## config.mk

```make
export PLATFORM = ihp-sg13g2
export DESIGN_NAME = ex_muldiv
export DESIGN_NICKNAME = d
export VERILOG_FILES = /design/src/rtl/ex_muldiv.sv
export SDC_FILE = /design/constraint.sdc
export NUM_CORES = 1
export LEC_CHECK = 0
export BUFFER_PORTS_ARGS = -buffer_cell sg13g2_buf_1
export CORE_MARGIN = 20
export CORE_UTILIZATION = 45
export DETAILED_ROUTE_END_ITERATION = 8
export PLACE_DENSITY_LB_ADDON = 0.15
export REMOVE_ABC_BUFFERS = 1
export SLEW_MARGIN = 40
export SYNTH_ARGS = -nofsm -noshare
export SYNTH_HDL_FRONTEND = slang
export SYNTH_SLANG_ARGS = --single-unit
```

## constraint.sdc

```tcl
create_clock -name clk -period 5.15 [get_ports clk]
set_input_delay 1.03 -clock clk [delete_from_list [all_inputs] [get_ports clk]]
set_output_delay 1.03 -clock clk [all_outputs]
set_load 0.02 [all_outputs]
```

## src/rtl/ex_muldiv.sv

```systemverilog
// Iterative 32-cycle multiply/divide unit with architectural HI/LO registers.
// Optional macro EX_MD_DIV_EN builds the DIV/DIVU datapath; without it op 3/4 act as NOP.
module ex_muldiv (
    input  logic        clk,
    input  logic        rst_n,
    input  logic        EX_md_start,
    input  logic [2:0]  EX_md_op,
    input  logic [31:0] EX_alu_in1,
    input  logic [31:0] EX_alu_in2,
    input  logic        EX_md_flush,
    output logic        EX_md_busy,
    output logic        EX_md_done,
    output logic [31:0] EX_hi,
    output logic [31:0] EX_lo
);

    typedef enum logic [1:0] {IDLE, RUN, FIX} state_t;

    state_t      state;
    logic [5:0]  count;
    logic [63:0] acc;
    logic [31:0] opnd;
    logic        is_div;
    logic        neg_res;
    logic        neg_rem;

    logic        op_mul;
    logic        op_div;
    logic        op_signed;
    logic        div_zero;
    logic [31:0] a_mag;
    logic [31:0] b_mag;
    logic [32:0] mul_sum;
    logic [63:0] step_next;
    logic [63:0] product;

    function automatic logic [31:0] neg_if32(input logic [31:0] v, input logic en);
        return en ? (~v + 32'd1) : v;
    endfunction

    function automatic logic [63:0] neg_if64(input logic [63:0] v, input logic en);
        return en ? (~v + 64'd1) : v;
    endfunction

    always_comb begin
        op_mul    = (EX_md_op == 3'd1) || (EX_md_op == 3'd2);
        op_signed = (EX_md_op == 3'd1) || (EX_md_op == 3'd3);
`ifdef EX_MD_DIV_EN
        op_div    = (EX_md_op == 3'd3) || (EX_md_op == 3'd4);
`else
        op_div    = 1'b0;
`endif
        // A zero divisor keeps the raw dividend so the remainder comes out unchanged.
        div_zero  = op_div && (EX_alu_in2 == 32'd0);
        a_mag     = neg_if32(EX_alu_in1, op_signed && EX_alu_in1[31] && !div_zero);
        b_mag     = neg_if32(EX_alu_in2, op_signed && EX_alu_in2[31]);
    end

`ifdef EX_MD_DIV_EN
    logic [32:0] div_trial;
`endif

    always_comb begin
        mul_sum   = {1'b0, acc[63:32]} + (acc[0] ? {1'b0, opnd} : 33'd0);
        step_next = {mul_sum, acc[31:1]};
`ifdef EX_MD_DIV_EN
        // Restoring step: shifted partial remainder is 33 bits wide before the subtract.
        div_trial = acc[63:31] - {1'b0, opnd};
        if (is_div)
            step_next = div_trial[32] ? {acc[62:0], 1'b0}
                                      : {div_trial[31:0], acc[30:0], 1'b1};
`endif
        product   = neg_if64(acc, neg_res);
    end

    always_ff @(posedge clk or negedge rst_n) begin
        if (!rst_n) begin
            state      <= IDLE;
            count      <= 6'd0;
            acc        <= 64'd0;
            opnd       <= 32'd0;
            is_div     <= 1'b0;
            neg_res    <= 1'b0;
            neg_rem    <= 1'b0;
            EX_md_busy <= 1'b0;
            EX_md_done <= 1'b0;
            EX_hi      <= 32'd0;
            EX_lo      <= 32'd0;
        end else begin
            EX_md_done <= 1'b0;
            if (EX_md_flush) begin
                state      <= IDLE;
                count      <= 6'd0;
                EX_md_busy <= 1'b0;
            end else begin
                case (state)
                    IDLE: begin
                        if (EX_md_start) begin
                            if (op_div) begin
                                acc        <= {32'd0, a_mag};
                                opnd       <= b_mag;
                                is_div     <= 1'b1;
                                neg_res    <= op_signed && (EX_alu_in1[31] ^ EX_alu_in2[31]) && !div_zero;
                                neg_rem    <= op_signed && EX_alu_in1[31] && !div_zero;
                                count      <= 6'd0;
                                EX_md_busy <= 1'b1;
                                state      <= RUN;
                            end else if (op_mul) begin
                                acc        <= {32'd0, b_mag};
                                opnd       <= a_mag;
                                is_div     <= 1'b0;
                                neg_res    <= op_signed && (EX_alu_in1[31] ^ EX_alu_in2[31]);
                                neg_rem    <= 1'b0;
                                count      <= 6'd0;
                                EX_md_busy <= 1'b1;
                                state      <= RUN;
                            end else if (EX_md_op == 3'd5) begin
                                EX_hi <= EX_alu_in1;
                            end else if (EX_md_op == 3'd6) begin
                                EX_lo <= EX_alu_in1;
                            end
                        end
                    end
                    RUN: begin
                        acc   <= step_next;
                        count <= count + 6'd1;
                        if (count == 6'd31)
                            state <= FIX;
                    end
                    FIX: begin
                        if (is_div) begin
                            EX_lo <= neg_if32(acc[31:0], neg_res);
                            EX_hi <= neg_if32(acc[63:32], neg_rem);
                        end else begin
                            EX_lo <= product[31:0];
                            EX_hi <= product[63:32];
                        end
                        EX_md_busy <= 1'b0;
                        EX_md_done <= 1'b1;
                        state      <= IDLE;
                    end
                    default: begin
                        state      <= IDLE;
                        EX_md_busy <= 1'b0;
                    end
                endcase
            end
        end
    end

endmodule

```

## ihp-sg13g2_excerpts/config.mk

```make
# Excerpt of ihp-sg13g2/config.mk
# The design's config.mk overrides what is set with ?=.
export DONT_USE_CELLS += \
sg13g2_lgcp_1 \
sg13g2_sighold \
sg13g2_slgcp_1 \
sg13g2_dfrbp_2
export IO_PLACER_V ?= Metal2
export IO_PLACER_H ?= Metal3
export MIN_ROUTING_LAYER    ?= Metal2
export MAX_ROUTING_LAYER    ?= Metal5
```

## ihp-sg13g2_excerpts/tech.lef

```lef
# Excerpt of ihp-sg13g2/lef/sg13g2_tech.lef
LAYER Metal1
  TYPE ROUTING ;
  DIRECTION HORIZONTAL ;
  PITCH 0.42 ;
  WIDTH 0.16 ;
END Metal1
LAYER Metal2
  TYPE ROUTING ;
  DIRECTION VERTICAL ;
  PITCH 0.48 ;
  WIDTH 0.20 ;
END Metal2
LAYER Metal3
  TYPE ROUTING ;
  DIRECTION HORIZONTAL ;
  PITCH 0.42 ;
  WIDTH 0.20 ;
END Metal3
LAYER Metal4
  TYPE ROUTING ;
  DIRECTION VERTICAL ;
  PITCH 0.48 ;
  WIDTH 0.20 ;
END Metal4
LAYER Metal5
  TYPE ROUTING ;
  DIRECTION HORIZONTAL ;
  PITCH 0.42 ;
  WIDTH 0.20 ;
END Metal5
# Excerpt of ihp-sg13g2/lef/sg13g2_stdcell.lef
SITE CoreSite
  CLASS CORE ;
  SIZE 0.48 BY 3.78 ;
END CoreSite
```

## ihp-sg13g2_excerpts/setRC.tcl

```tcl
# Excerpt of ihp-sg13g2/setRC.tcl
# Resistance in kohm and capacitance in pF, per um of wire. Final timing uses extracted values instead.
set_layer_rc -layer Metal2 -resistance 2.53519E-03 -capacitance 1.69121E-04
set_layer_rc -layer Metal3 -resistance 1.54329E-03 -capacitance 1.82832E-04
set_layer_rc -layer Metal4 -resistance 6.31424E-04 -capacitance 1.66454E-04
set_layer_rc -layer Metal5 -resistance 6.84051E-04 -capacitance 8.57431E-05
set_wire_rc -signal -resistance 2.07259E-03 -capacitance 1.73072E-04
set_wire_rc -clock -resistance 2.48603E-03 -capacitance 1.44812E-04
```

## ihp-sg13g2_excerpts/cells.lib

```liberty
/* Excerpt of the cell library that the flow read, with its values unchanged. Cells: for some kinds
   of gate, the type with the most total area after synthesis (run 1). It also covers part of the
   worst setup path after layout (run 1). Some of that path's arcs have their delay table, with only
   the index points near the path's slews and loads. Of an arc's conditions, only those that set its
   delay on the path are kept. Everything else is left out. */
/* ihp-sg13g2/lib/sg13g2_stdcell_typ_1p20V_25C.lib */
library (sg13g2_stdcell_typ_1p20V_25C) {
  delay_model : table_lookup;
  capacitive_load_unit (1,pf);
  leakage_power_unit : "1pW";
  time_unit : "1ns";
  voltage_unit : "1V";
  nom_temperature : 25;
  nom_voltage : 1.2;
  operating_conditions (sg13g2_stdcell_typ_1p20V_25C) {
    process : 1;
    temperature : 25;
    voltage : 1.2;
  }
  lu_table_template (TIMING_DELAY_7x7ds1) {
    variable_1 : input_net_transition;
    variable_2 : total_output_net_capacitance;
  }
  cell (sg13g2_and2_1) {
    area : 9.072;
    pin (X) {
      direction : "output";
      function : "(A*B)";
      timing () {
        related_pin : "B";
        timing_sense : positive_unate;
        timing_type : combinational;
        cell_fall (TIMING_DELAY_7x7ds1) {
          index_1 ("0.0186, 0.0966");
          index_2 ("0.001, 0.0234, 0.039");
          values ( \
            "0.0614448, 0.117965, 0.153018", \
            "0.0973659, 0.155017, 0.190214" \
          );
        }
      }
    }
    pin (A) {
      direction : "input";
      capacitance : 0.00254256;
    }
    pin (B) {
      direction : "input";
      capacitance : 0.00253612;
    }
  }
  cell (sg13g2_buf_1) {
    area : 7.2576;
    cell_leakage_power : 110.317;
    pin (X) {
      direction : "output";
      function : "A";
      timing () {
        related_pin : "A";
        timing_sense : positive_unate;
        timing_type : combinational;
        cell_fall (TIMING_DELAY_7x7ds1) {
          index_1 ("0.0186, 0.0966");
          index_2 ("0.001, 0.0234, 0.039");
          values ( \
            "0.0526983, 0.107891, 0.142774", \
            "0.0854813, 0.142136, 0.177085" \
          );
        }
      }
    }
    pin (A) {
      direction : "input";
      capacitance : 0.00226339;
    }
  }
  cell (sg13g2_dfrbpq_1) {
    area : 48.9888;
    cell_leakage_power : 510.516;
    pin (Q) {
      direction : "output";
      function : "IQ";
    }
    pin (CLK) {
      direction : "input";
      capacitance : 0.00276968;
    }
    pin (D) {
      direction : "input";
      capacitance : 0.00141962;
    }
    pin (RESET_B) {
      direction : "input";
      capacitance : 0.00508666;
    }
    ff (IQ,IQN) {
      clear : "RESET_B'";
      clocked_on : "CLK";
      next_state : "D";
    }
  }
  cell (sg13g2_nand2_1) {
    area : 7.2576;
    cell_leakage_power : 81.2456;
    pin (Y) {
      direction : "output";
      function : "!(A*B)";
    }
    pin (A) {
      direction : "input";
      capacitance : 0.00288593;
    }
    pin (B) {
      direction : "input";
      capacitance : 0.00297812;
    }
  }
  cell (sg13g2_nand2b_1) {
    area : 9.072;
    pin (Y) {
      direction : "output";
      function : "!(!A_N*B)";
      timing () {
        related_pin : "B";
        timing_sense : negative_unate;
        timing_type : combinational;
        cell_fall (TIMING_DELAY_7x7ds1) {
          index_1 ("0.0966, 0.174, 0.3294, 0.6408");
          index_2 ("0.001, 0.0234, 0.039, 0.0648");
          values ( \
            "0.0611691, 0.167966, 0.232847, 0.338875", \
            "0.0754259, 0.198831, 0.266945, 0.37446", \
            "0.0940075, 0.24977, 0.326231, 0.441276", \
            "0.118875, 0.329258, 0.423382, 0.556032" \
          );
        }
      }
    }
    pin (A_N) {
      direction : "input";
      capacitance : 0.00224218;
    }
    pin (B) {
      direction : "input";
      capacitance : 0.00302537;
    }
  }
  cell (sg13g2_nor4_1) {
    area : 10.8864;
    pin (Y) {
      direction : "output";
      function : "!(A+B+C+D)";
      timing () {
        related_pin : "C";
        timing_sense : negative_unate;
        timing_type : combinational;
        cell_rise (TIMING_DELAY_7x7ds1) {
          index_1 ("0.0186, 0.0966, 0.174, 0.3294");
          index_2 ("0.001, 0.0234");
          values ( \
            "0.0976314, 0.364548", \
            "0.121566, 0.390387", \
            "0.138547, 0.414868", \
            "0.163263, 0.464243" \
          );
        }
      }
    }
    pin (A) {
      direction : "input";
      capacitance : 0.00298675;
    }
    pin (B) {
      direction : "input";
      capacitance : 0.003003;
    }
    pin (C) {
      direction : "input";
      capacitance : 0.00297233;
    }
    pin (D) {
      direction : "input";
      capacitance : 0.00283259;
    }
  }
  cell (sg13g2_o21ai_1) {
    area : 9.072;
    cell_leakage_power : 126.64;
    pin (Y) {
      direction : "output";
      function : "!((A1+A2)*B1)";
      timing () {
        related_pin : "A2";
        timing_sense : negative_unate;
        timing_type : combinational;
        cell_rise (TIMING_DELAY_7x7ds1) {
          index_1 ("0.0186, 0.0966");
          index_2 ("0.001, 0.0234");
          values ( \
            "0.0584838, 0.216364", \
            "0.0878974, 0.251992" \
          );
        }
      }
    }
    pin (A1) {
      direction : "input";
      capacitance : 0.00337155;
    }
    pin (A2) {
      direction : "input";
      capacitance : 0.0033406;
    }
    pin (B1) {
      direction : "input";
      capacitance : 0.00320963;
    }
  }
  cell (sg13g2_or3_1) {
    area : 12.7008;
    pin (X) {
      direction : "output";
      function : "(A+B+C)";
      timing () {
        related_pin : "B";
        timing_sense : positive_unate;
        timing_type : combinational;
        cell_fall (TIMING_DELAY_7x7ds1) {
          index_1 ("0.0186, 0.0966, 0.174");
          index_2 ("0.0234, 0.039, 0.0648");
          values ( \
            "0.203094, 0.240933, 0.300179", \
            "0.231527, 0.269774, 0.328907", \
            "0.254006, 0.292505, 0.351961" \
          );
        }
      }
    }
    pin (A) {
      direction : "input";
      capacitance : 0.00259423;
    }
    pin (B) {
      direction : "input";
      capacitance : 0.00252763;
    }
    pin (C) {
      direction : "input";
      capacitance : 0.00240308;
    }
  }
  cell (sg13g2_xnor2_1) {
    area : 14.5152;
    cell_leakage_power : 194.767;
    pin (Y) {
      direction : "output";
      function : "!(A^B)";
      timing () {
        related_pin : "B";
        timing_sense : positive_unate;
        timing_type : combinational;
        when : "A";
        cell_fall (TIMING_DELAY_7x7ds1) {
          index_1 ("0.0186, 0.0966");
          index_2 ("0.001, 0.0234");
          values ( \
            "0.0719399, 0.16319", \
            "0.103958, 0.197621" \
          );
        }
      }
    }
    pin (A) {
      direction : "input";
      capacitance : 0.00562179;
    }
    pin (B) {
      direction : "input";
      capacitance : 0.00508831;
    }
  }
}
```

After elaboration in Yosys (flattened, before gate mapping)
Cells that the tools add are included.
{ "totals": {"register_bits": 171, "inputBits": 71, "out_inout_bits": 66, "wordCells": 84} }
{ "op_classes": {"n_addsub": 5, "n_eq_ne": 18, "n_mux": 31, "n_bitwise": 5, "reduce_logical": 16} }
{ "ops": {"columns": ["operator", "n"], "rows": [
  ["32-bit 2-to-1 mux", 10],
  ["64-bit 2-to-1 mux", 3],
  ["32-bit one-hot mux with 2 select lines", 2],
  ["64-bit one-hot mux with 2 select lines", 1],
  ["32-bit by 1-bit adder with 32-bit output, second input constant", 2],
  ["64-bit by 1-bit adder with 64-bit output, second input constant", 1],
  ["32-bit inverter", 2],
  ["64-bit inverter", 1],
  ["32-bit by 32-bit adder with 33-bit output", 1],
  ["6-bit 2-to-1 mux", 3],
  ["2-bit != test, second input constant", 7],
  ["6-bit one-hot mux with 2 select lines", 1],
  ["3-bit != test, second input constant", 3],
  ["3-bit AND reduction", 3],
  ["2-bit 2-to-1 mux", 4],
  ["4-bit AND reduction", 2],
  ["6-bit by 1-bit adder with 6-bit output, second input constant", 1],
  ["3-bit by 2-bit == test with 1-bit output, second input constant", 2],
  ["3-bit == test, second input constant", 2],
  ["6-bit by 5-bit == test with 1-bit output, second input constant", 1],
  ["6-bit AND reduction", 1],
  ["1-bit 2-to-1 mux", 5],
  ["5-bit AND reduction", 1],
  ["2-bit one-hot mux with 2 select lines", 1],
  ["other kinds (11)", 15]
]} }

Longest topological paths before layout
Gate-level depths: netlist (run 1).
{ "logic_depth": {"depth_word": 7, "mapped_depth": 18, "depth_no_buf": 13} }

Least setup slack after synthesis (run 1)
No wires, ideal clock.
{ "synth_path": {"kind": "input -> register", "start": "input EX_alu_in1[1]", "end": "register opnd[30]", "setup_time_ns": 0.128, "t_arrival_ns": 2.960, "t_required_ns": 5.022, "slack_ns": 2.062, "cell_stages": 17, "n_path_buf": 4, "path_cell_list": "buf_2 or3_1 buf_4 nor4_2 nand4_1 nor2_1 nand2b_1 nor4_1 and3_1 buf_1 nand3b_1 buf_1 nor4_1 nand2b_1 and2_1 xnor2_1 o21ai_1"} }
{ "synth_via": {"elab_chain_cells": 3} }
{ "synth_lines": {"columns": ["item", "line", "rtl"], "rows": [
  ["from (decl)", "8", "input logic [31:0] EX_alu_in1,"],
  ["32-bit inverter", "38", "return en ? (~v + 32'd1) : v;"],
  ["32-bit by 1-bit adder with 32-bit output", "38", null],
  ["32-bit 2-to-1 mux", "38", null],
  ["to (signal assigned)", "101", "opnd <= b_mag;"],
  ["to (signal assigned)", "110", "opnd <= a_mag;"],
  ["to (decl)", "22", "logic [31:0] opnd;"]
]} }
Every way passes these cells.
A chain may end at the register's enable or synchronous reset.

Final worst setup path (run 1)
Same ends and word-level chain as after synthesis.

Use of the excerpt's cells after synthesis (run 1)
{ "synth_cells_by_type": {"columns": ["cell_type", "n", "total_area_um2"], "rows": [
  ["dfrbpq_1", 171, 8377.1],
  ["o21ai_1", 198, 1796.3],
  ["buf_1", 200, 1451.5],
  ["nand2_1", 198, 1437.0],
  ["xnor2_1", 96, 1393.5],
  ["nand2b_1", 25, 226.8],
  ["and2_1", 21, 190.5],
  ["or3_1", 11, 139.7],
  ["nor4_1", 12, 130.6],
  ["other types (23)", 768, 7985.7],
  ["all cells", 1700, 23128.7]
]} }

Worst setup path after layout (run 1), arc by arc
Loads are pin plus wire capacitance. Wire resistance can move a delay away from a plain table lookup.
{ "layout_launch": {"kind": "input -> register", "port_arrival_ns": 1.0300} }
{ "layout_path_arcs": {"columns": ["cell_type", "arc", "edges", "input_wire_delay_ns", "in_slew_ns", "output_load_pF", "arc_delay_ns"], "rows": [
  ["buf_1", "A->X", "fall->fall", 0.0000, 0.0001, 0.0181, 0.0867],
  ["or3_1", "B->X", "fall->fall", 0.0001, 0.0638, 0.0239, 0.2207],
  ["nor4_2", "C->Y", "fall->rise", 0.0004, 0.0943, 0.0288, 0.2822],
  ["nand4_1", "C->Y", "rise->fall", 0.0013, 0.2917, 0.0095, 0.2209],
  ["nor2_1", "B->Y", "fall->rise", 0.0001, 0.1561, 0.0077, 0.1159],
  ["nand2b_1", "B->Y", "rise->fall", 0.0000, 0.0993, 0.0245, 0.1733],
  ["nor4_1", "D->Y", "fall->rise", 0.0007, 0.1518, 0.0139, 0.2679],
  ["and3_1", "B->X", "rise->rise", 0.0002, 0.2876, 0.0155, 0.2291],
  ["nand3b_1", "C->Y", "rise->fall", 0.0002, 0.0827, 0.0156, 0.1723],
  ["nor4_1", "C->Y", "fall->rise", 0.0001, 0.1513, 0.0114, 0.2606],
  ["nand2b_1", "B->Y", "rise->fall", 0.0002, 0.2474, 0.0088, 0.1321],
  ["and2_1", "B->X", "fall->fall", 0.0001, 0.0876, 0.0058, 0.1054],
  ["xnor2_1", "B->Y", "fall->fall", 0.0000, 0.0320, 0.0043, 0.0910],
  ["o21ai_1", "A2->Y", "fall->rise", 0.0000, 0.0534, 0.0024, 0.0816]
]} }
{ "layout_path_end": {"t_arrival_ns": 3.4732, "t_required_ns": 5.3942, "slack_ns": 1.9210} }

==> results.md, run 1 <==
- Setup-failing EPs final: 0
- Number of DRC violations after detailed-routing iteration 0: 570
- Dominant delay contributor by cell family on the critical path: simple AND/OR/NAND/NOR gates
- Pin count of the biggest net entering global routing: 17
- Yosys top cell area share: 0.362
- Most frequently used flop master after synthesis: sg13g2_dfrbpq_1
- Number of levels the H-tree was split into: 5
- CP max stage delay: 280 ps
- Final HPWL from detailed placement: 42,800 µm
- Mapped Avg Cell Area: 13.6 µm²
- Metal4 WL: 1740 µm
- Floorplan die area: 71,100 µm²
- Number of distinct library cells after synthesis: 32
- TritonCTS clock tree: done
- Setup crit end kind: flip-flop
- Final hold violations: 0
- DRC: 0
- Total of warnings raised by yosys: 1
- Leak pwr: 1690 nW
- Wire length on Metal2: 27,200 µm
- Sum of internal, switching and leakage power: 6.43 mW
- Total number of clock tree sinks: 171
- Internal reg-to-reg setup slack: 2080 ps
- Max VDD drop: 3.52 mV
- Detail-routed net length per standard cell: 29.0 µm
- Critical-path cell list: buf_1, or3_1, nor4_2, nand4_1, nor2_1, nand2b_1, nor4_1, and3_1, nand3b_1, nor4_1, nand2b_1, and2_1, xnor2_1, o21ai_1
- Filler Cells Inserted: 3,067
- Required time of the critical path: 5390 ps
- Total setup buffers inserted after CTS: 0
- Number of optimization iterations in the first detailed-route pass: 4
- Total number of cells along the worst setup path: 14
- Die Ht: 267 µm
- Maximum frequency from static timing analysis: 310 MHz
- Buffer depth of the longest clock path: 3
- Number of buffers created by CTS: 49
- Commonest cells post-synth: 200 x sg13g2_buf_1, 198 x sg13g2_nand2_1, 198 x sg13g2_o21ai_1
- Area Growth Syn to Fin: 8.73%
- Via count of the routed design: 11,700
- Part of the Yosys area used for sequential elements: 0.362
- Unrepaired setup endpoints after global routing: false
- Switching Share: 0.331
- Share of post-route cells with drive strength above 1: 0.0327
- Setup TNS: 0 ps
- Count of buffers inserted at the top-level ports: 136
- Clock-pin slew reported for the worst setup and hold paths after clock tree synthesis: 30 ps
- Total power per unit cell area: 256 nW/µm²
- # IOs: 137
- Type of element launching the critical path: input pin
- Reg2reg path depth: 13
- Violations in the final reports: max-fanout violations
- Reg-to-reg critical path startpoint: acc[0]
- Hold buffer count at CTS: 0
- Endpoint of the lowest-slack register-to-register path: EX_hi[31]
- Worst Setup SP: EX_alu_in1[1]
- Cell with the most instances after synthesis: sg13g2_buf_1
- Number of standard cells after synthesis: 1,700
- Gate power share: 0.338
- Crit path buf inv count: 1
- Metal3 routed wirelength: 24,300 µm
- Internal Dissipation: 4.30 mW
- #FFs+latches synth: 171
- Number of slew-limit violations in the final report: 0
- Total overflow reported by the global router: 0
- Die extent in x: 267 µm
- Top post-synthesis cells by area: sg13g2_dfrbpq_1 36%, sg13g2_o21ai_1 7.8%, sg13g2_buf_1 6.3%, sg13g2_nand2_1 6.2%, sg13g2_xnor2_1 6.0%
- Via density per instance: 6.35
- Gp weighted congestion: 0.522
- Initial Util: 0.459
- Final nets: 1,899
- Clock root buffer: sg13g2_buf_8
- Number of max-cap violations: 0
- Worst Max-Slew Pin Slew: 497 ps
- Reg power frac: 0.447
- FP Rows: 59
- Switching power: 2.13 mW
- Number of antenna violations at the first check in global routing: 0
- Overall routing resource usage: 0.0966
- Global-route wire length before repair: 81,100 µm
- Via count of the first global-routing pass: 11,900
- Outcome: finished, violations left
- Worst hold path class: reg -> reg
- Antenna cells: 0
- Tap Count: 0
- Crit path time final: 3230 ps
- Final critical-path share of the clock period: 0.627
- Insertion delay of the later-clocked pin in the worst-skew pair: 370 ps
- Detailed-route wire length: 53,200 µm
- Library cell with the largest summed area after synthesis: sg13g2_dfrbpq_1
- Max-fanout violation count: 1
- Arrival @ worst endpoint: 3470 ps
- Clock power share: 0.216
- Start point of the worst hold path: opnd[8]
- Path type of the worst setup path: in -> reg
- Max-slew headroom at the worst pin: 0.802
- Quantity of gates resized following cts: 0
- Core box area: 50,400 µm²
- Antenna-violating nets left: 0
- Fin Clk Skew: 8.17 ps
- Slowest-stage cell, CP: sg13g2_nor4_2
- Critical Path End: opnd[30]
- Netlist area before placement: 23,100 µm²
- Maximum fanout count along the critical path: 5
==> stage by stage <==
| stage | cell area (µm²) | util | setup WS (ps) | std cells | hold slack (ps) |
|---|---|---|---|---|---|
| after global placement | 23600 | 0.468 | 1530 | 1777 | 271 |
| final | 25100 | 0.499 | 1920 | 1837 | 289 |
| after CTS | 25100 | 0.499 | 1890 | 1837 | 287 |
| after global routing | 25100 | 0.499 | 1670 | 1837 | 304 |
| after floorplan | 21500 | - | 1180 | 1484 | 262 |
| after detailed placement | 23600 | 0.468 | 1480 | 1777 | 276 |
==> layer usage <==
metal,vias up,global-route usage,share of wire
Metal5,-,0,0
Metal4,0,0.00175,0.033
Metal2,5383,0.233,0.51
Metal3,253,0.159,0.46
Metal1,6028,-,-
==> power groups by stage <==
stage / Combinational, mW / Sequential [mW] / Clock (mW)
2_1_floorplan: 1.33 / 2.98 / 0
3_3_place_gp: 2.12 / 2.88 / 0
3_5_place_dp: 2.15 / 2.88 / 0
4_1_cts: 2.16 / 2.87 / 1.39
5_1_grt: 2.40 / 2.93 / 1.46
6_report: 2.17 / 2.87 / 1.39
==> cell families (layout without fill, tap and decap cells) <==
| group | count (synthesis) | count (layout) | share of synthesized area |
|---|---|---|---|
| buf+inv | 283 | 420 | 0.0880 |
| flops | 171 | 171 | 0.362 |
| compound gates | 428 | 428 | 0.180 |
| simple gates | 582 | 582 | 0.214 |
| mux | 54 | 54 | 0.0424 |
| xor+xnor | 182 | 182 | 0.114 |
==> cells in the final DEF, fill, tap and decap left out, drive strengths merged, types with 21 or more instances in the layout <==
| master | count |
|---|---|
| buf | 342 |
| nand2 | 198 |
| o21ai | 198 |
| dfrbpq | 171 |
| nor2 | 157 |
| a21oi | 148 |
| xnor2 | 96 |
| xor2 | 86 |
| inv | 78 |
| mux2 | 54 |
| nor3 | 42 |
| a22oi | 34 |
| nand3 | 32 |
| a21o | 29 |
| nand2b | 26 |
| or2 | 24 |
| and2 | 21 |
| nor4 | 21 |
==> worst register-to-register path: cells and delay by family, from the launching register on <==
family	cells	stage delay, ps
simple gates	10	2270
compound gates	2	290
flops	1	260
xor+xnor	1	100
==> worst min-delay path by stage <==
stage / end / slack (ps) / cells past startpoint
2_1_floorplan: state[1] / 260 / 1
3_3_place_gp: state[1] / 270 / 1
3_5_place_dp: EX_lo[28] / 280 / 2
4_1_cts: state[1] / 290 / 1
5_1_grt: EX_lo[28] / 300 / 2
6_report: opnd[8] / 290 / 2
==> state kept, by name (all words and copies together), names as in the netlist <==
register    flops
EX_md_done      1
EX_lo          32
state           2
count           6
EX_md_busy      1
EX_hi          32
acc            64
neg_res         1
opnd           32
==> final cells by class <==
cell class | count | area [µm²] | area share
clock inverter | 11 | 59.9 | 0.00238
timing repair buffer | 293 | 2130 | 0.0846
inverter | 67 | 365 | 0.0145
multi-input combinational | 1246 | 12700 | 0.506
sequential | 171 | 8380 | 0.333
clock buffer | 49 | 1500 | 0.0598
No activity file was read; power rests on OpenSTA's default activity.
==> run 2: changes to the inputs <==
==> constraint.sdc (replaced) <==
create_clock -name clk -period 3.1 [get_ports clk]
set_input_delay 0.62 -clock clk [delete_from_list [all_inputs] [get_ports clk]]
set_output_delay 0.62 -clock clk [all_outputs]
set_load 0.02 [all_outputs]
==> run 2 against run 1 <==
The run still ends with max-fanout violations unresolved. Clock power up 67%. Die area is the same. Worst hold slack lost 3.1 ps. Setup slack worse by 1600 ps. Wire length up 2.0%. Via count grew 1.7%. Cell area grew 0.79%. Clock skew barely moved. Sequential power up 67%. First-iteration DRC count up 7.0%. Critical path depth rose by 2. Combinational power increased by 68%. Critical path type is now reg -> reg. Critical endpoint is now acc[46]. Highest routed layer is now Metal5.
==> results.md, run 2 (same netlist as run 1, synthesis figures left out) <==
- Via density per instance: 6.38 (+0.53%)
- Total overflow reported by the global router: 0 (unchanged)
- Number of slew-limit violations in the final report: 0 (unchanged)
- Final nets: 1,921 (+1.2%)
- Area occupied by registers: 8380 µm² (unchanged)
- FP Rows: 59 (unchanged)
- Setup crit end kind: flip-flop
- Buffer depth of the longest clock path: 3 (unchanged)
- Floorplan die area: 71,100 µm² (unchanged)
- Largest Register: acc
- DRC: 0 (unchanged)
- Uppermost layer routed: Metal5
- # IOs: 137 (unchanged)
- Insertion delay of the later-clocked pin in the worst-skew pair: 380 ps (about the same)
- Number of antenna violations at the first check in global routing: 0 (unchanged)
- TritonCTS clock tree: done
- Area Growth Syn to Fin: 9.59%
- Total power per unit cell area: 424 nW/µm² (+66%)
- Number of levels the H-tree was split into: 5 (unchanged)
- Overall routing resource usage: 0.0985 (+0.00193)
- Layout Cell Area excl Fill: 25,300 µm² (+0.79%)
- Core box area: 50,400 µm² (unchanged)
- Gp weighted congestion: 0.525 (+0.59%)
- Maximum frequency from static timing analysis: 366 MHz
- Pin count of the biggest net entering global routing: 17 (unchanged)
- Tap Count: 0 (unchanged)
- Die Ht: 267 µm (unchanged)
- Max-fanout violation count: 1 (unchanged)
- Type of element launching the critical path: flip-flop
- Commonest non-fill, non-tap cell in the layout: sg13g2_buf_1
- Max VDD drop: 17.1 mV (+390%)
- Wire length on Metal2: 27,100 µm (-0.42%)
- Quantity of gates resized following cts: 0 (unchanged)
- Metal3 routed wirelength: 25,400 µm (+4.5%)
- Leak pwr: 1680 nW (-0.24%)
- Max-slew headroom at the worst pin: 0.758 (-0.0443)
- Number of buffers created by CTS: 49 (unchanged)
- Clock root buffer: sg13g2_buf_8
- Worst slack on hold paths: 285 ps (-3.09 ps)
- Total setup buffers inserted after CTS: 0 (unchanged)
- Initial Util: 0.459 (unchanged)
- Fin Clk Skew: 7.80 ps (-0.368 ps)
- Outcome: finished, violations left
- Global-route wire length before repair: 82,300 µm (+1.5%)
- Path type of the worst setup path: reg -> reg
- Arrival @ worst endpoint: 2980 ps (-490 ps)
- Cell area reported after detailed placement: 23,800 µm² (+0.84%)
- Worst Max-Slew Pin Slew: 608 ps (+111 ps)
- Largest register FFs: 64 (unchanged)
- Violations in the final reports: max-fanout violations
- Share of post-route cells with drive strength above 1: 0.0377 (+0.00499)
- Detail-routed net length per standard cell: 29.2 µm (+0.76%)
- Count of buffers inserted at the top-level ports: 136 (unchanged)
- Metal4 WL: 1780 µm (+2.1%)
- Via count of the routed design: 11,900 (+1.7%)
- Final HPWL from detailed placement: 43,900 µm (+2.4%)
- Antenna-violating nets left: 0 (unchanged)
- Number of optimization iterations in the first detailed-route pass: 4 (unchanged)
- Antenna cells: 0 (unchanged)
- Crit path time final: 2730 ps
- Highest-count cells in the layout ignoring fill and taps: 305 x sg13g2_buf_1, 198 x sg13g2_nand2_1, 198 x sg13g2_o21ai_1, 171 x sg13g2_dfrbpq_1, 157 x sg13g2_nor2_1
- Worst hold path class: reg -> reg
- Hold buffer count at CTS: 0 (unchanged)
- Number of max-cap violations: 0 (unchanged)
- Via count of the first global-routing pass: 11,900 (+0.41%)
- Total number of clock tree sinks: 171 (unchanged)
- Required time of the critical path: 3350 ps (-2040 ps)
- Detailed-route wire length: 54,200 µm (+2.0%)
- Die extent in x: 267 µm (unchanged)
- Maximum fanout count along the critical path: 8 (+3)
- Unrepaired setup endpoints after global routing: false
- Clock-pin slew reported for the worst setup and hold paths after clock tree synthesis: 30 ps (about the same)
- Multi-input combinational cell area: 12,700 µm² (unchanged)
- Number of DRC violations after detailed-routing iteration 0: 610 (+7.0%)
- Setup-failing EPs final: 0 (unchanged)
- Final critical-path share of the clock period: 0.882
- Final hold violations: 0 (unchanged)
- Filler Cells Inserted: 3,034 (-1.1%)
[run 2: cell types whose count changed in the layout (fill, tap and decap cells not counted)]
cell / change
sg13g2_buf_1: +12
sg13g2_buf_4: +1
sg13g2_buf_8: +1
sg13g2_buf_2: +8
[run 2: metrics by stage]
stage / instances / TNS, ps / utilization / total power [mW] / worst slack, ps
after global placement: 1799 / 0 / 0.472 / 8.35 / 144
after global routing: 1859 / 0 / 0.503 / 11.3 / 98.7
after detailed placement: 1799 / 0 / 0.472 / 8.41 / 50.1
after CTS: 1859 / 0 / 0.503 / 10.7 / 378
after floorplan: 1484 / -14540 / - / 7.16 / -456
final: 1859 / 0 / 0.503 / 10.7 / 366
[run 2: worst max-delay path, stage by stage (launching register included)]
cell,delay [ps]
sg13g2_dfrbpq_1,360
sg13g2_buf_8,160
sg13g2_buf_2,120
sg13g2_o21ai_1,60
sg13g2_nor4_1,190
sg13g2_a21o_1,230
sg13g2_a21oi_1,120
sg13g2_o21ai_1,240
sg13g2_buf_1,230
sg13g2_o21ai_1,140
sg13g2_o21ai_1,70
sg13g2_a21oi_1,180
sg13g2_o21ai_1,130
sg13g2_a21oi_1,90
sg13g2_o21ai_1,120
sg13g2_xnor2_1,120
sg13g2_o21ai_1,60
[run 2: cell type report]
cell class	count	area share
Clock buffer	49	0.0593
Sequential cell	171	0.330
Inverter	67	0.0144
Clock inverter	11	0.00236
Multi-Input combinational cell	1246	0.502
Timing Repair Buffer	315	0.0917
[run 2: routing by layer]
layer   vias up  track usage
Metal1     6087            -
Metal2     5485        0.233
Metal3      290        0.165
Metal4        4      0.00259
Metal5        -            0
[run 2: report_power, final]
group          internal (mW)  switching, mW
sequential              4.15          0.632
clock                   1.54          0.773
combinational           1.47           2.16
[run 2: final timing paths]
| path | from | endpoint | slack, ps | cells past startpoint |
|---|---|---|---|---|
| min | opnd[8] | opnd[8] | 290 | 2 |
| max reg2reg | acc[0] | acc[46] | 370 | 16 |
| max | acc[0] | acc[46] | 370 | 16 |
| min reg2reg | opnd[8] | opnd[8] | 290 | 2 |
| min in group asynchronous | rst_n | acc[43] | 670 | 1 |
| max in group asynchronous | rst_n | EX_hi[2] | 1680 | 4 |
==> run 3: changes to the inputs <==
--- a/config.mk
+++ b/config.mk
@@ -8,9 +8,11 @@
 export BUFFER_PORTS_ARGS = -buffer_cell sg13g2_buf_1
 export CORE_MARGIN = 20
 export CORE_UTILIZATION = 45
+export CTS_BUF_LIST = sg13g2_buf_8
 export DETAILED_ROUTE_END_ITERATION = 8
 export PLACE_DENSITY_LB_ADDON = 0.15
 export REMOVE_ABC_BUFFERS = 1
+export SETUP_SLACK_MARGIN = 0.5
 export SLEW_MARGIN = 40
 export SYNTH_ARGS = -nofsm -noshare
 export SYNTH_HDL_FRONTEND = slang
==> run 3 against run 2 <==
The run still ends with max-fanout violations unresolved. Total power shrank 3.2%. Clock skew grew 0.73 ps. Clock power down 19%. Core utilization rose by 0.072 points. Final cell count grew 1.7%. Maximum frequency is 9.5% higher.
==> results.md, run 3 (same netlist as run 1, synthesis figures left out) <==
- Outcome: finished, violations left
- Violations in the final reports: max-fanout violations
- Pin count of the biggest net entering global routing: 17 (unchanged)
- DRC: 0 (unchanged)
- Worst hold path class: reg -> reg
- Via count of the first global-routing pass: 11,900 (-0.24%)
- Required time of the critical path: 3280 ps (-70 ps)
- Number of slew-limit violations in the final report: 0 (unchanged)
- Clock-pin slew reported for the worst setup and hold paths after clock tree synthesis: 30 ps (about the same)
- Number of max-cap violations: 0 (unchanged)
- Die Ht: 267 µm (unchanged)
- Reg power frac: 0.461 (+0.015)
- Insertion delay of the later-clocked pin in the worst-skew pair: 310 ps (-70 ps)
- Crit path time final: 2500 ps (-237 ps)
- Setup TNS: 0 ps (unchanged)
- Arrival @ worst endpoint: 2680 ps (-300 ps)
- Setup crit end kind: flip-flop
- Maximum fanout count along the critical path: 4 (-4)
- Number of optimization iterations in the first detailed-route pass: 4 (unchanged)
- Gate power share: 0.358 (+0.019)
- Reg-to-reg critical path startpoint: acc[34]
- Critical-path cell list: buf_1, or3_1, nor4_2, nand4_1, nor2_2, nand2b_2, nor4_2, and3_2, nand3b_1, nor4_2, nand2b_1, and2_1, xnor2_1, o21ai_1
- Number of levels the H-tree was split into: 5 (unchanged)
- Switching Share: 0.341 (+0.00890)
- Filler Cells Inserted: 3,054 (+0.66%)
- Tap Count: 0 (unchanged)
- Clock power share: 0.181 (-0.035)
- Switching power: 3.55 mW (-0.65%)
- Core box area: 50,400 µm² (unchanged)
- Antenna cells: 0 (unchanged)
- Final nets: 1,953 (+1.7%)
- Overall routing resource usage: 0.0982 (-0.000345)
- Count of buffers inserted at the top-level ports: 136 (unchanged)
- Total number of clock tree sinks: 171 (unchanged)
- Number of antenna violations at the first check in global routing: 0 (unchanged)
- Largest Register: acc
- Largest register FFs: 64 (unchanged)
- Max VDD drop: 10.5 mV (-39%)
- Final HPWL from detailed placement: 43,900 µm (unchanged)
- Total power per unit cell area: 409 nW/µm² (-3.4%)
- Internal Dissipation: 6.84 mW (-4.5%)
- CP max stage delay: 210 ps (-150 ps)
- Area Growth Syn to Fin: 9.74%
- Maximum frequency from static timing analysis: 400 MHz (+9.5%)
- FP Rows: 59 (unchanged)
- Highest-count cells in the layout ignoring fill and taps: 326 x sg13g2_buf_1, 198 x sg13g2_nand2_1, 198 x sg13g2_o21ai_1, 166 x sg13g2_dfrbpq_1, 155 x sg13g2_nor2_1
- Max-slew headroom at the worst pin: 0.754 (-0.00388)
- Reg2reg path depth: 14 (-2)
- Leak pwr: 1670 nW (-0.75%)
- Global-route wire length before repair: 82,100 µm (-0.24%)
- Clock root buffer: sg13g2_buf_8
- Type of element launching the critical path: input pin
- Antenna-violating nets left: 0 (unchanged)
- Die extent in x: 267 µm (unchanged)
- Number of buffers created by CTS: 49 (unchanged)
- Slowest-stage cell, CP: sg13g2_nor4_2
- Start point of the worst hold path: opnd[8]
- Fin Clk Skew: 8.53 ps (+0.734 ps)
- Final hold violations: 0 (unchanged)
- Initial Util: 0.459 (unchanged)
- Final critical-path share of the clock period: 0.805 (-0.0764)
- Buffer depth of the longest clock path: 3 (unchanged)
- Number of DRC violations after detailed-routing iteration 0: 622 (+2.0%)
- Setup-failing EPs final: 0 (unchanged)
- Via density per instance: 6.33 (-0.77%)
- Most Frequent Cell on Critical Path: sg13g2_nor4_2
- Detailed-route wire length: 54,600 µm (+0.60%)
- Total overflow reported by the global router: 0 (unchanged)
- Internal reg-to-reg setup slack: 640 ps (+270 ps)
- Endpoint of the lowest-slack register-to-register path: EX_hi[31]
- Commonest non-fill, non-tap cell in the layout: sg13g2_buf_1
- Max-fanout violation count: 1 (unchanged)
- Worst Max-Slew Pin Slew: 617 ps (+9.73 ps)
- Hold buffer count at CTS: 0 (unchanged)
- Detail-routed net length per standard cell: 28.9 µm (-1.1%)
- Unrepaired setup endpoints after global routing: true
- Path type of the worst setup path: in -> reg
- Worst Setup SP: EX_alu_in1[4]
- # IOs: 137 (unchanged)
- Number of cells in the design after placement: 1,799 (unchanged)
- Critical Path End: opnd[30]
- Share of post-route cells with drive strength above 1: 0.0550 (+0.0173)
- TritonCTS clock tree: done
- Via count of the routed design: 12,000 (+0.94%)
- Final Instance Count excl. Fillers: 1,891 (+1.7%)
- Floorplan die area: 71,100 µm² (unchanged)
- Gp weighted congestion: 0.525 (unchanged)
run 3: changes by cell type in the layout (fill, tap and decap cells not counted), moves of 3 or more:
cell,change
sg13g2_nor3_1,-4
sg13g2_nor4_2,+4
sg13g2_buf_16,-16
sg13g2_dfrbpq_2,+5
sg13g2_buf_8,+16
sg13g2_nor4_1,-4
sg13g2_buf_2,+8
sg13g2_buf_1,+21
sg13g2_dfrbpq_1,-5
sg13g2_nor3_2,+4
sg13g2_buf_4,+3
run 3: per-layer routing:
metal / global-route usage / part of all wire / vias to the layer above / wire length [µm]
Metal2: 0.233 / 0.50 / 5535 / 27400
Metal3: 0.165 / 0.46 / 284 / 25400
Metal5: 0 / 0.00040 / - / 22
Metal1: - / - / 6153 / -
Metal4: 0.00169 / 0.032 / 5 / 1750
run 3: timing repair:
item / in CTS / in global routing
pin swaps: 2 / 33
gates cloned: 0 / 0
hold endpoints to repair: 0 / 0
setup buffers: 1 / 31
resized for setup: 3 / 29
setup endpoints to repair: 13 / 27
run 3: cell type report:
cell class / count / area [µm²] / area share
Multi-Input combinational cell: 1246 / 12800 / 0.505
Inverter: 67 / 365 / 0.0144
Timing Repair Buffer: 347 / 2590 / 0.102
Clock inverter: 11 / 59.9 / 0.00236
Sequential cell: 171 / 8390 / 0.330
Clock buffer: 49 / 1160 / 0.0455
run 3: through the flow:
| stage | utilization | total power, mW | setup slack, ps | hold slack, ps | cell area [µm²] |
|---|---|---|---|---|---|
| global route | 0.503 | 11.0 | 423 | 314 | 25400 |
| detailed placement | 0.472 | 8.41 | 50.1 | 275 | 23800 |
| CTS | 0.496 | 10.3 | 496 | 288 | 25000 |
| finish | 0.503 | 10.4 | 603 | 285 | 25400 |
| global placement | 0.472 | 8.35 | 144 | 275 | 23800 |
| floorplan | - | 7.16 | -456 | 262 | 21500 |
run 3: power groups by stage:
stage / Combinational [mW] / Clock, mW / Sequential, mW
global placement: 3.55 / 0 / 4.80
global route: 4.11 / 1.98 / 4.88
CTS: 3.62 / 1.89 / 4.79
detailed placement: 3.60 / 0 / 4.81
floorplan: 2.21 / 0 / 4.95
finish: 3.71 / 1.88 / 4.79
run 3: worst min path at each step:
stage / end / slack, ps / depth (start not counted)
2_1_floorplan: state[1] / 260 / 1
3_3_place_gp: opnd[8] / 270 / 2
3_5_place_dp: EX_lo[28] / 280 / 2
4_1_cts: opnd[8] / 290 / 2
5_1_grt: state[1] / 310 / 1
6_report: opnd[8] / 290 / 2
run 3: worst max-delay path, delay by kind of cell:
| kind | cells | cell delay (ps) |
|---|---|---|
| AOI/OAI and AO/OA | 1 | 80 |
| xor gates and xnor gates | 1 | 90 |
| buffers and inverters | 1 | 90 |
| and+or+nand+nor | 11 | 1800 |
